--- config.mk ---
export PLATFORM = asap7
export DESIGN_NAME = hamming_top
export DESIGN_NICKNAME = d
export VERILOG_FILES = /design/src/rtl/hamming_top.sv
export SDC_FILE = /design/constraint.sdc
export NUM_CORES = 1
export LEC_CHECK = 0
export BUFFER_PORTS_ARGS = -buffer_cell BUFx2_ASAP7_75t_R
export CELL_PAD_IN_SITES_DETAIL_PLACEMENT = 0
export CELL_PAD_IN_SITES_GLOBAL_PLACEMENT = 1
export CORE_AREA = 0.5 0.5 4.6 4.8
export CORNER = TC
export CTS_BUF_LIST = BUFx4_ASAP7_75t_R
export CTS_CLUSTER_SIZE = 14
export DETAILED_ROUTE_END_ITERATION = 6
export DIE_AREA = 0 0 5.1 5.3
export PLACE_DENSITY = 0.64
export SKIP_LAST_GASP = 1
export SYNTH_ARGS = -nofsm -noshare
export SYNTH_HDL_FRONTEND = slang
export SYNTH_SLANG_ARGS = --single-unit
--- constraint.sdc ---
# times in ps, capacitances in fF
create_clock -name clk -period 200 [get_ports clk]
set_clock_uncertainty 20 [all_clocks]
set_input_delay 20 -clock clk [delete_from_list [all_inputs] [get_ports clk]]
set_output_delay 20 -clock clk [all_outputs]
set_load 10 [all_outputs]
--- src/rtl/hamming_top.sv ---
// Hamming(16,11) SECDED encoder engine: reads 11-bit messages from an embedded
// byte memory, appends four Hamming parity bits plus overall parity, writes 16-bit codewords back.

module hamming_dmem #(
  parameter int ADDR_W = 8
) (
  input  logic              clk_i,
  input  logic              we_i,
  input  logic [ADDR_W-1:0] addr_i,
  input  logic [7:0]        wdata_i,
  output logic [7:0]        rdata_o
);
  logic [7:0] Core [0:(1<<ADDR_W)-1];

  // Plain always so the array can also be preloaded and inspected hierarchically.
  always @(posedge clk_i) begin
    if (we_i) Core[addr_i] <= wdata_i;
  end

  assign rdata_o = Core[addr_i];
endmodule

module hamming_top #(
  parameter int NUM_MSGS = 15,
  parameter int IN_BASE  = 0,
  parameter int OUT_BASE = 30,
  parameter int ADDR_W   = 8
) (
  input  logic clk,
  input  logic reset,
  input  logic Init,
  output logic done
);
  localparam int IDX_W = (NUM_MSGS > 1) ? $clog2(NUM_MSGS) : 1;
  localparam logic [ADDR_W-1:0] IN_A  = ADDR_W'(IN_BASE);
  localparam logic [ADDR_W-1:0] OUT_A = ADDR_W'(OUT_BASE);

  typedef enum logic [2:0] {
    IDLE  = 3'd0,
    RD_LO = 3'd1,
    RD_HI = 3'd2,
    WR_LO = 3'd3,
    WR_HI = 3'd4,
    FIN   = 3'd5
  } state_t;

  state_t            state_q, state_d;
  logic [IDX_W-1:0]  idx_q, idx_d;
  logic [7:0]        lo_q, lo_d;
  logic [2:0]        hi_q, hi_d;
  logic              done_q, done_d;

  logic              mem_we;
  logic [ADDR_W-1:0] mem_addr;
  logic [ADDR_W-1:0] msg_off;
  logic [7:0]        mem_wdata;
  logic [7:0]        mem_rdata;
  logic [15:0]       code;
  logic              last_msg;
  logic              unused_hi_bits;

  // Codeword layout {d11..d5,p8, d4..d2,p4, d1,p2,p1,p0}; p0 makes the word even parity.
  function automatic logic [15:0] hamming_encode(input logic [11:1] d);
    logic p8, p4, p2, p1, p0;
    p8 = ^d[11:5];
    p4 = (^d[11:8]) ^ (^d[4:2]);
    p2 = d[11] ^ d[10] ^ d[7] ^ d[6] ^ d[4] ^ d[3] ^ d[1];
    p1 = d[11] ^ d[9] ^ d[7] ^ d[5] ^ d[4] ^ d[2] ^ d[1];
    p0 = (^d) ^ p8 ^ p4 ^ p2 ^ p1;
    return {d[11:5], p8, d[4:2], p4, d[1], p2, p1, p0};
  endfunction

  hamming_dmem #(.ADDR_W(ADDR_W)) data_mem (
    .clk_i   (clk),
    .we_i    (mem_we),
    .addr_i  (mem_addr),
    .wdata_i (mem_wdata),
    .rdata_o (mem_rdata)
  );

  assign msg_off        = ADDR_W'({idx_q, 1'b0});
  assign last_msg       = (idx_q == IDX_W'(NUM_MSGS - 1));
  assign code           = hamming_encode({hi_q, lo_q});
  assign unused_hi_bits = ^mem_rdata[7:3];
  assign done           = done_q;

  always_ff @(posedge clk or negedge reset) begin
    if (!reset) state_q <= IDLE;
    else        state_q <= state_d;
  end

  always_ff @(posedge clk or negedge reset) begin
    if (!reset) begin
      idx_q  <= '0;
      lo_q   <= '0;
      hi_q   <= '0;
      done_q <= 1'b0;
    end else begin
      idx_q  <= idx_d;
      lo_q   <= lo_d;
      hi_q   <= hi_d;
      done_q <= done_d;
    end
  end

  always_comb begin
    state_d = state_q;
    case (state_q)
      IDLE:    if (Init) state_d = RD_LO;
      RD_LO:   state_d = RD_HI;
      RD_HI:   state_d = WR_LO;
      WR_LO:   state_d = WR_HI;
      WR_HI:   state_d = last_msg ? FIN : RD_LO;
      FIN:     state_d = IDLE;
      default: state_d = IDLE;
    endcase
  end

  always_comb begin
    mem_we    = 1'b0;
    mem_addr  = IN_A + msg_off;
    mem_wdata = 8'h00;
    idx_d     = idx_q;
    lo_d      = lo_q;
    hi_d      = hi_q;
    done_d    = done_q;
    case (state_q)
      IDLE:  if (Init) done_d = 1'b0;
      RD_LO: lo_d = mem_rdata;
      RD_HI: begin
        mem_addr = IN_A + msg_off + 8'd1;
        hi_d     = mem_rdata[2:0];
      end
      WR_LO: begin
        mem_we    = 1'b1;
        mem_addr  = OUT_A + msg_off;
        mem_wdata = code[7:0];
      end
      WR_HI: begin
        mem_we    = 1'b1;
        mem_addr  = OUT_A + msg_off + 8'd1;
        mem_wdata = code[15:8];
        if (!last_msg) idx_d = idx_q + 1'b1;
      end
      FIN: begin
        done_d = 1'b1;
        idx_d  = '0;
      end
      default: ;
    endcase
  end
endmodule

==> results of run 1 <==
-- cell families after synthesis --
family          synth area share (%)
buf+inv                         9.11
compound gates                  21.8
simple gates                    15.8
xor+xnor                        2.64
flops                           49.9
other cells                    0.719
-- state kept, by name (all words and copies together) (netlist names) --
register / count
idx_q: 4
done: 1
state_q: 3
-- critical path: cells and delay by family (launching register included) --
| kind | cells | cell delay [ps] |
|---|---|---|
| buffers and inverters | 1 | 26 |
| AOI/OAI and AO/OA | 1 | 18 |
| DFF | 1 | 76 |
| and+or+nand+nor | 1 | 44 |
-- layout by cell type, fill, tap and decap left out, types with 2 or more instances in the layout --
cell type    netlist  layout
INVx1              7       6
OR3x1              3       3
TIEHIx1            1       8
OA211x2            2       2
DFFASRHQNx1        8       8
OR4x1              2       2
BUFx3              0       8
BUFx4              0       3
BUFx6f             1       2
AOI21x1            2       2
BUFx2              0       6
-- what timing repair did --
action                                  in CTS  in global routing
resized for setup                            1                  0
endpoints found under the hold margin        8                  0
setup buffers                                1                  5
endpoints found under the setup margin       1                  4
pin swaps                                    0                  1
hold buffers                                 4                  0
-- layout make-up --
| cell class | count | share of cell area, % |
|---|---|---|
| Tap cell | 30 | 9.87 |
| Inverter | 8 | 4.77 |
| Tie cell | 8 | 3.95 |
| Timing Repair Buffer | 16 | 16.1 |
| Sequential cell | 8 | 34.2 |
| Multi-Input combinational cell | 21 | 27.6 |
| Clock buffer | 3 | 3.45 |
-- how the worst max path moves through the flow --
| stage | from | to | slack [ps] | cells after the start |
|---|---|---|---|---|
| 2_1_floorplan | state_q[2]$_DFFE_PN0P_ | state_q[2]$_DFFE_PN0P_ | -2 | 3 |
| 3_3_place_gp | state_q[2]$_DFFE_PN0P_ | state_q[2]$_DFFE_PN0P_ | 0.5 | 3 |
| 3_5_place_dp | state_q[2]$_DFFE_PN0P_ | done$_DFFE_PN0P_ | 0.4 | 4 |
| 4_1_cts | state_q[1]$_DFFE_PN0P_ | idx_q[1]$_DFFE_PN0P_ | 0.03 | 4 |
| 5_1_grt | state_q[2]$_DFFE_PN0P_ | idx_q[0]$_DFFE_PN0P_ | -7 | 3 |
| 6_report | state_q[2]$_DFFE_PN0P_ | idx_q[0]$_DFFE_PN0P_ | -0.6 | 3 |
-- per-layer routing --
layer | vias to the layer above | global-route usage (%) | part of all wire (%)
M1 | 179 | - | -
M2 | 255 | 12.4 | 37
M3 | 27 | 9.30 | 50
M4 | 6 | 2.12 | 8.9
M5 | 0 | 3.49 | 5.0
M6 | 0 | 0 | 0
M7 | - | 0 | 0
-- through the flow --
step / cells / util (%) / cell area, µm²
2_1_floorplan: 46 / - / 6.40
4_1_cts: 89 / 51.0 / 8.37
6_report: 94 / 54.0 / 8.86
5_1_grt: 94 / 54.0 / 8.86
3_5_place_dp: 81 / 46.8 / 7.67
3_3_place_gp: 81 / 46.8 / 7.67
-- power groups by stage --
stage	Combinational (W)	Sequential (W)	Clock, W
2_1_floorplan	0.0000936	0.0000898	0
3_3_place_gp	0.000112	0.0000915	0
3_5_place_dp	0.000112	0.0000916	0
4_1_cts	0.000119	0.0000896	0.0000433
5_1_grt	0.000154	0.0000887	0.0000445
6_report	0.000148	0.0000870	0.0000424
==> impl_results.md, run 1 <==
* Yosys Warn Count at 1
* Share of cells above drive strength 1 at 43.8%
* R2R depth at 3
* Detailed placement HPWL at 69.1 µm
* Drt wl/cell at between 1 and 1.5 µm
* H-tree depth at 1
* TNS Setup at -1.11 ps
* Peak Freq at 4.98 GHz
* Register bit total from synthesis at 8
* Hold Violations, Final at 0
* Cell taking the most area after synthesis: DFFASRHQNx1
* Flop pwr share at 31.3%
* R2r endpoint: idx_q[0]$_DFFE_PN0P_
* Cells along the critical path: INVx2 > AND5x1 > AO21x1
* Synth async-reset ratio at 100%
* Yosys top cell area share at 49.9%
* Multi-input gate area at roughly 2.4 µm²
* Post-synth top cells: 8 x DFFASRHQNx1, 7 x INVx1, 3 x OR3x1
* Rows at 15
* Diodes inserted at 0
* Remaining global-route overflow at 0
* Status: finished with violations
* Violation count after the first detailed-routing iteration at 6
* R2R Setup Slk at -0.6 ps
* Max Slew Vio Count at 0
* Min-Delay Path Depth at 4
* Maximum vdd drop at 9270 µV
* DRT Wirelength at slightly above 100 µm
* Combinational Power Share at 53.4%
* Drc violations at 0
* IO buf count at 3
* Die footprint at 27.0 µm²
* Mean post-synth cell area at 0.156 µm²
* Dpl ws at 0.390 ps
* Ys flop type: DFFASRHQNx1
* M2 Routed Length at 37 µm
* First-pass GRT wire length at around 170 µm
* Root buf cell: BUFx4
* Hold Path Sink: done$_DFFE_PN0P_
* Gpl congestion at 0.483
* Minimum clock period at 201 ps
* Element type at the critical path end: flip-flop
* Total CTS buffers at 3
* Clock power share at between 10% and 20%
* Synthesis-to-finish area growth at 45.8%
* Die Y at between 5 and 6 µm
* Worst hold slack at 5.93 ps
* Worst EP required at 209 ps
* Top-count cell post-synth: DFFASRHQNx1
* Vias at 467
* GRT Util Overall at 5.44%
* Die W at 5.10 µm
* CP Launch Type: flip-flop
* Slew HR at 83.7%
* Psw at 0.000101 W
* Worst Slack Setup Final at -0.644 ps
* Worst Tran Pin Value at between 50 and 60 ps
* Synth Instances at 39
* Routed wl M4 at 9 µm
* CTS max path bufs at 2
* Fillers at 75
* Min-Delay Startpoint: Init
* Vias in the first global route at between 400 and 500
* RSZ-0062 raised after global routing: true
* Period utilization at 100%
* Crit-path max FO at 5
* Largest net degree at the start of global routing at 9
* Final setup viols at 2
* Internal power at between 0.00015 and 0.0002 W
* P per Cell Area at 31300 mW/mm²
* RR Startpoint: state_q[2]$_DFFE_PN0P_
* Clk sinks at 8
* Detail Route Antenna Nets at 0
* CTS tree: built
* Critical path type: flip-flop to flip-flop
* Worst-path clk slew at 12 ps
* M3 WL at 50 µm
* Register area share after synthesis at 49.9%
* Hold Path Class: primary input to flip-flop
* WP data arrival at around 210 ps
* Total core area at 16.4 µm²
* Synth top area cells: DFFASRHQNx1 50%, INVx1 5.0%, OR3x1 4.3%
* Initial core utilization at 37.1%
* Worst skew pair latency at 46 ps
* Via/cell ratio at 4.97
* Nets at a little under 70
* Synth unique cells at 21
* CP max stage delay at 76 ps
* Syn Std Cell Area at about 6.1 µm²
* Max-cap violations at 0
* First-pass DRT Iterations at 2
* Worst path slowest cell: DFFASRHQNx1
* Failing checks: setup timing
* I/O pins at 4
* Reg area at roughly 3.0 µm²
* Leakage at around 5.9 nW
* Net Sw Frac at 36.3%
* Total Power at 0.000278 W
Power figures use the tool's default switching activity.
==> run 2, diff against run 1 <==
GPL_ROUTABILITY_DRIVEN = 1   (was default)
PLACE_DENSITY = 0.62   (was 0.64)
clock period = 240 ps   (was 200 ps; I/O delays follow)
==> impl_results.md, run 2 (synthesized netlist as in run 1, its figures left out) <==
* Synthesis-to-finish area growth at 32.1% (was 45.8%)
* Hold Path Class: primary input to asynchronous set/reset pin (was primary input to flip-flop)
* Root buf cell: BUFx4 (unchanged)
* Hold Violations, Final at 0 (unchanged)
* Slew HR at 72.8% (was 83.7%)
* Die W at 5.10 µm (unchanged)
* Total CTS buffers at 3 (unchanged)
* RSZ-0062 raised after global routing: false (was true)
* Rows at 15 (unchanged)
* H-tree depth at 1 (unchanged)
* Share of cells above drive strength 1 at 33.9% (was 43.8%)
* Violation count after the first detailed-routing iteration at 0 (was 6)
* R2R Setup Slk at 22 ps (was -0.6 ps)
* Top Layer Used: M5 (unchanged)
* Total core area at 16.4 µm² (unchanged)
* CTS tree: built (unchanged)
* Final setup viols at 0 (was 2)
* Final instance area at 8.03 µm² (was 8.86 µm²)
* Minimum clock period at 218 ps (was 201 ps)
* First-pass DRT Iterations at 1 (was 2)
* DRT Wirelength at 99 µm (was 101 µm)
* Crit-path max FO at 8 (was 5)
* GRT Util Overall at 5.53% (was 5.44%)
* Gpl congestion at 0.485 (was 0.483)
* Via/cell ratio at 4.97 (about the same)
* Worst EP required at 260 ps (was 209 ps)
* Most frequent cells in the layout: 8 x DFFASRHQNx1, 8 x TIEHIx1, 7 x INVx1 (was 8 x DFFASRHQNx1, 8 x TIEHIx1, 8 x BUFx3)
* Peak Freq at 4.60 GHz (was 4.98 GHz)
* Leakage at 4.61 nW (was 5.86 nW)
* TNS Setup at 0 ps (was -1.11 ps)
* Critical path type: flip-flop to flip-flop (unchanged)
* I/O pins at 4 (unchanged)
* Detailed placement HPWL at 76.8 µm (was 69.1 µm)
* Worst skew pair latency at 46 ps (about the same)
* Final Util at 49.0% (was 54.0%)
* Max Slew Vio Count at 0 (unchanged)
* Status: finished clean (was finished with violations)
* Worst Tran Pin Value at 87.0 ps (was 52.1 ps)
* Vias at 427 (was 467)
* CTS-repair resized insts at 0 (was 1)
* IO buf count at 3 (unchanged)
* P per Cell Area at 24900 mW/mm² (was 31300 mW/mm²)
* Diodes inserted at 0 (unchanged)
* WP data arrival at 238 ps (was 210 ps)
* CP Launch Type: flip-flop (unchanged)
* Drc violations at 0 (unchanged)
* Element type at the critical path end: flip-flop (unchanged)
* Clk sinks at 8 (unchanged)
* Initial core utilization at 37.1% (unchanged)
* Largest register FFs at 4 (unchanged)
* Largest net degree at the start of global routing at 9 (unchanged)
* Die Y at 5.30 µm (unchanged)
* M3 WL at 51 µm (was 50 µm)
* Maximum vdd drop at 6490 µV (was 9270 µV)
* Top reg by flops: idx_q (unchanged)
* Worst-path clk slew at 13 ps (was 12 ps)
* Nets at 61 (was 69)
* Period utilization at 90.6% (was 100%)
* Drt wl/cell at 1.15 µm (was 1.07 µm)
* Routed wl M4 at 5 µm (was 9 µm)
* Remaining global-route overflow at 0 (unchanged)
* CTS max path bufs at 2 (unchanged)
* First-pass GRT wire length at 166 µm (was 165 µm)
* Die footprint at 27.0 µm² (unchanged)
* Vias in the first global route at 414 (was 406)
* M2 Routed Length at 38 µm (was 37 µm)
* Max-cap violations at 0 (unchanged)
* DP Area at 7.51 µm² (was 7.67 µm²)
* Detail Route Antenna Nets at 0 (unchanged)
==> run 2: through the flow <==
stage	hold WS [ps]	setup slack [ps]	power, W	cells
global route	3.99	18.6	0.000207	86
global placement	4.25	27.3	0.000163	80
finish	1.89	22.4	0.000200	86
floorplan	-17.2	28.6	0.000152	46
CTS	2.57	23.3	0.000200	86
detailed placement	4.75	24.7	0.000164	80
==> run 2: worst paths after layout <==
check | cells past startpoint | start | endpoint
worst min-delay path | 4 | reset | done$_DFFE_PN0P_
worst max-delay path | 3 | state_q[1]$_DFFE_PN0P_ | idx_q[1]$_DFFE_PN0P_
worst min register to register | 1 | idx_q[3]$_DFFE_PN0P_ | idx_q[3]$_DFFE_PN0P_
min in group clk | 4 | Init | done$_DFFE_PN0P_
max in group asynchronous | 4 | reset | idx_q[2]$_DFFE_PN0P_
worst max register to register | 3 | state_q[1]$_DFFE_PN0P_ | idx_q[1]$_DFFE_PN0P_
==> run 2: per-layer routing <==
metal / GRT usage [%] / vias to the layer above
M1: - / 163
M2: 11.5 / 241
M3: 10.5 / 17
M4: 1.77 / 6
M5: 3.49 / 0
M6: 0 / 0
M7: 0 / -
==> run 2: layout make-up <==
type                       count  area, µm²
fill                          91       8.37
sequential                     8       3.03
clock buffer                   3      0.306
multi-input combinational     21       2.45
tie                            8      0.350
inverter                       8      0.408
timing repair buffer           8      0.612
tap                           30      0.875
==> run 2: report_power, final <==
group / internal (W) / switching (W)
Combinational: 0.0000438 / 0.0000399
Clock: 0.0000223 / 0.0000132
Sequential: 0.0000562 / 0.0000243
==> run 2: repair_timing <==
item / 4_1_cts / 5_1_grt
setup buffers: 0 / 0
hold buffers: 3 / 0
hold endpoints to repair: 8 / 0
==> run 2: worst max-delay path: stages, from the launching register on <==
cell	delay, ps
DFFASRHQNx1	92
INVx5	17
OR4x1	44
OA211x2	38
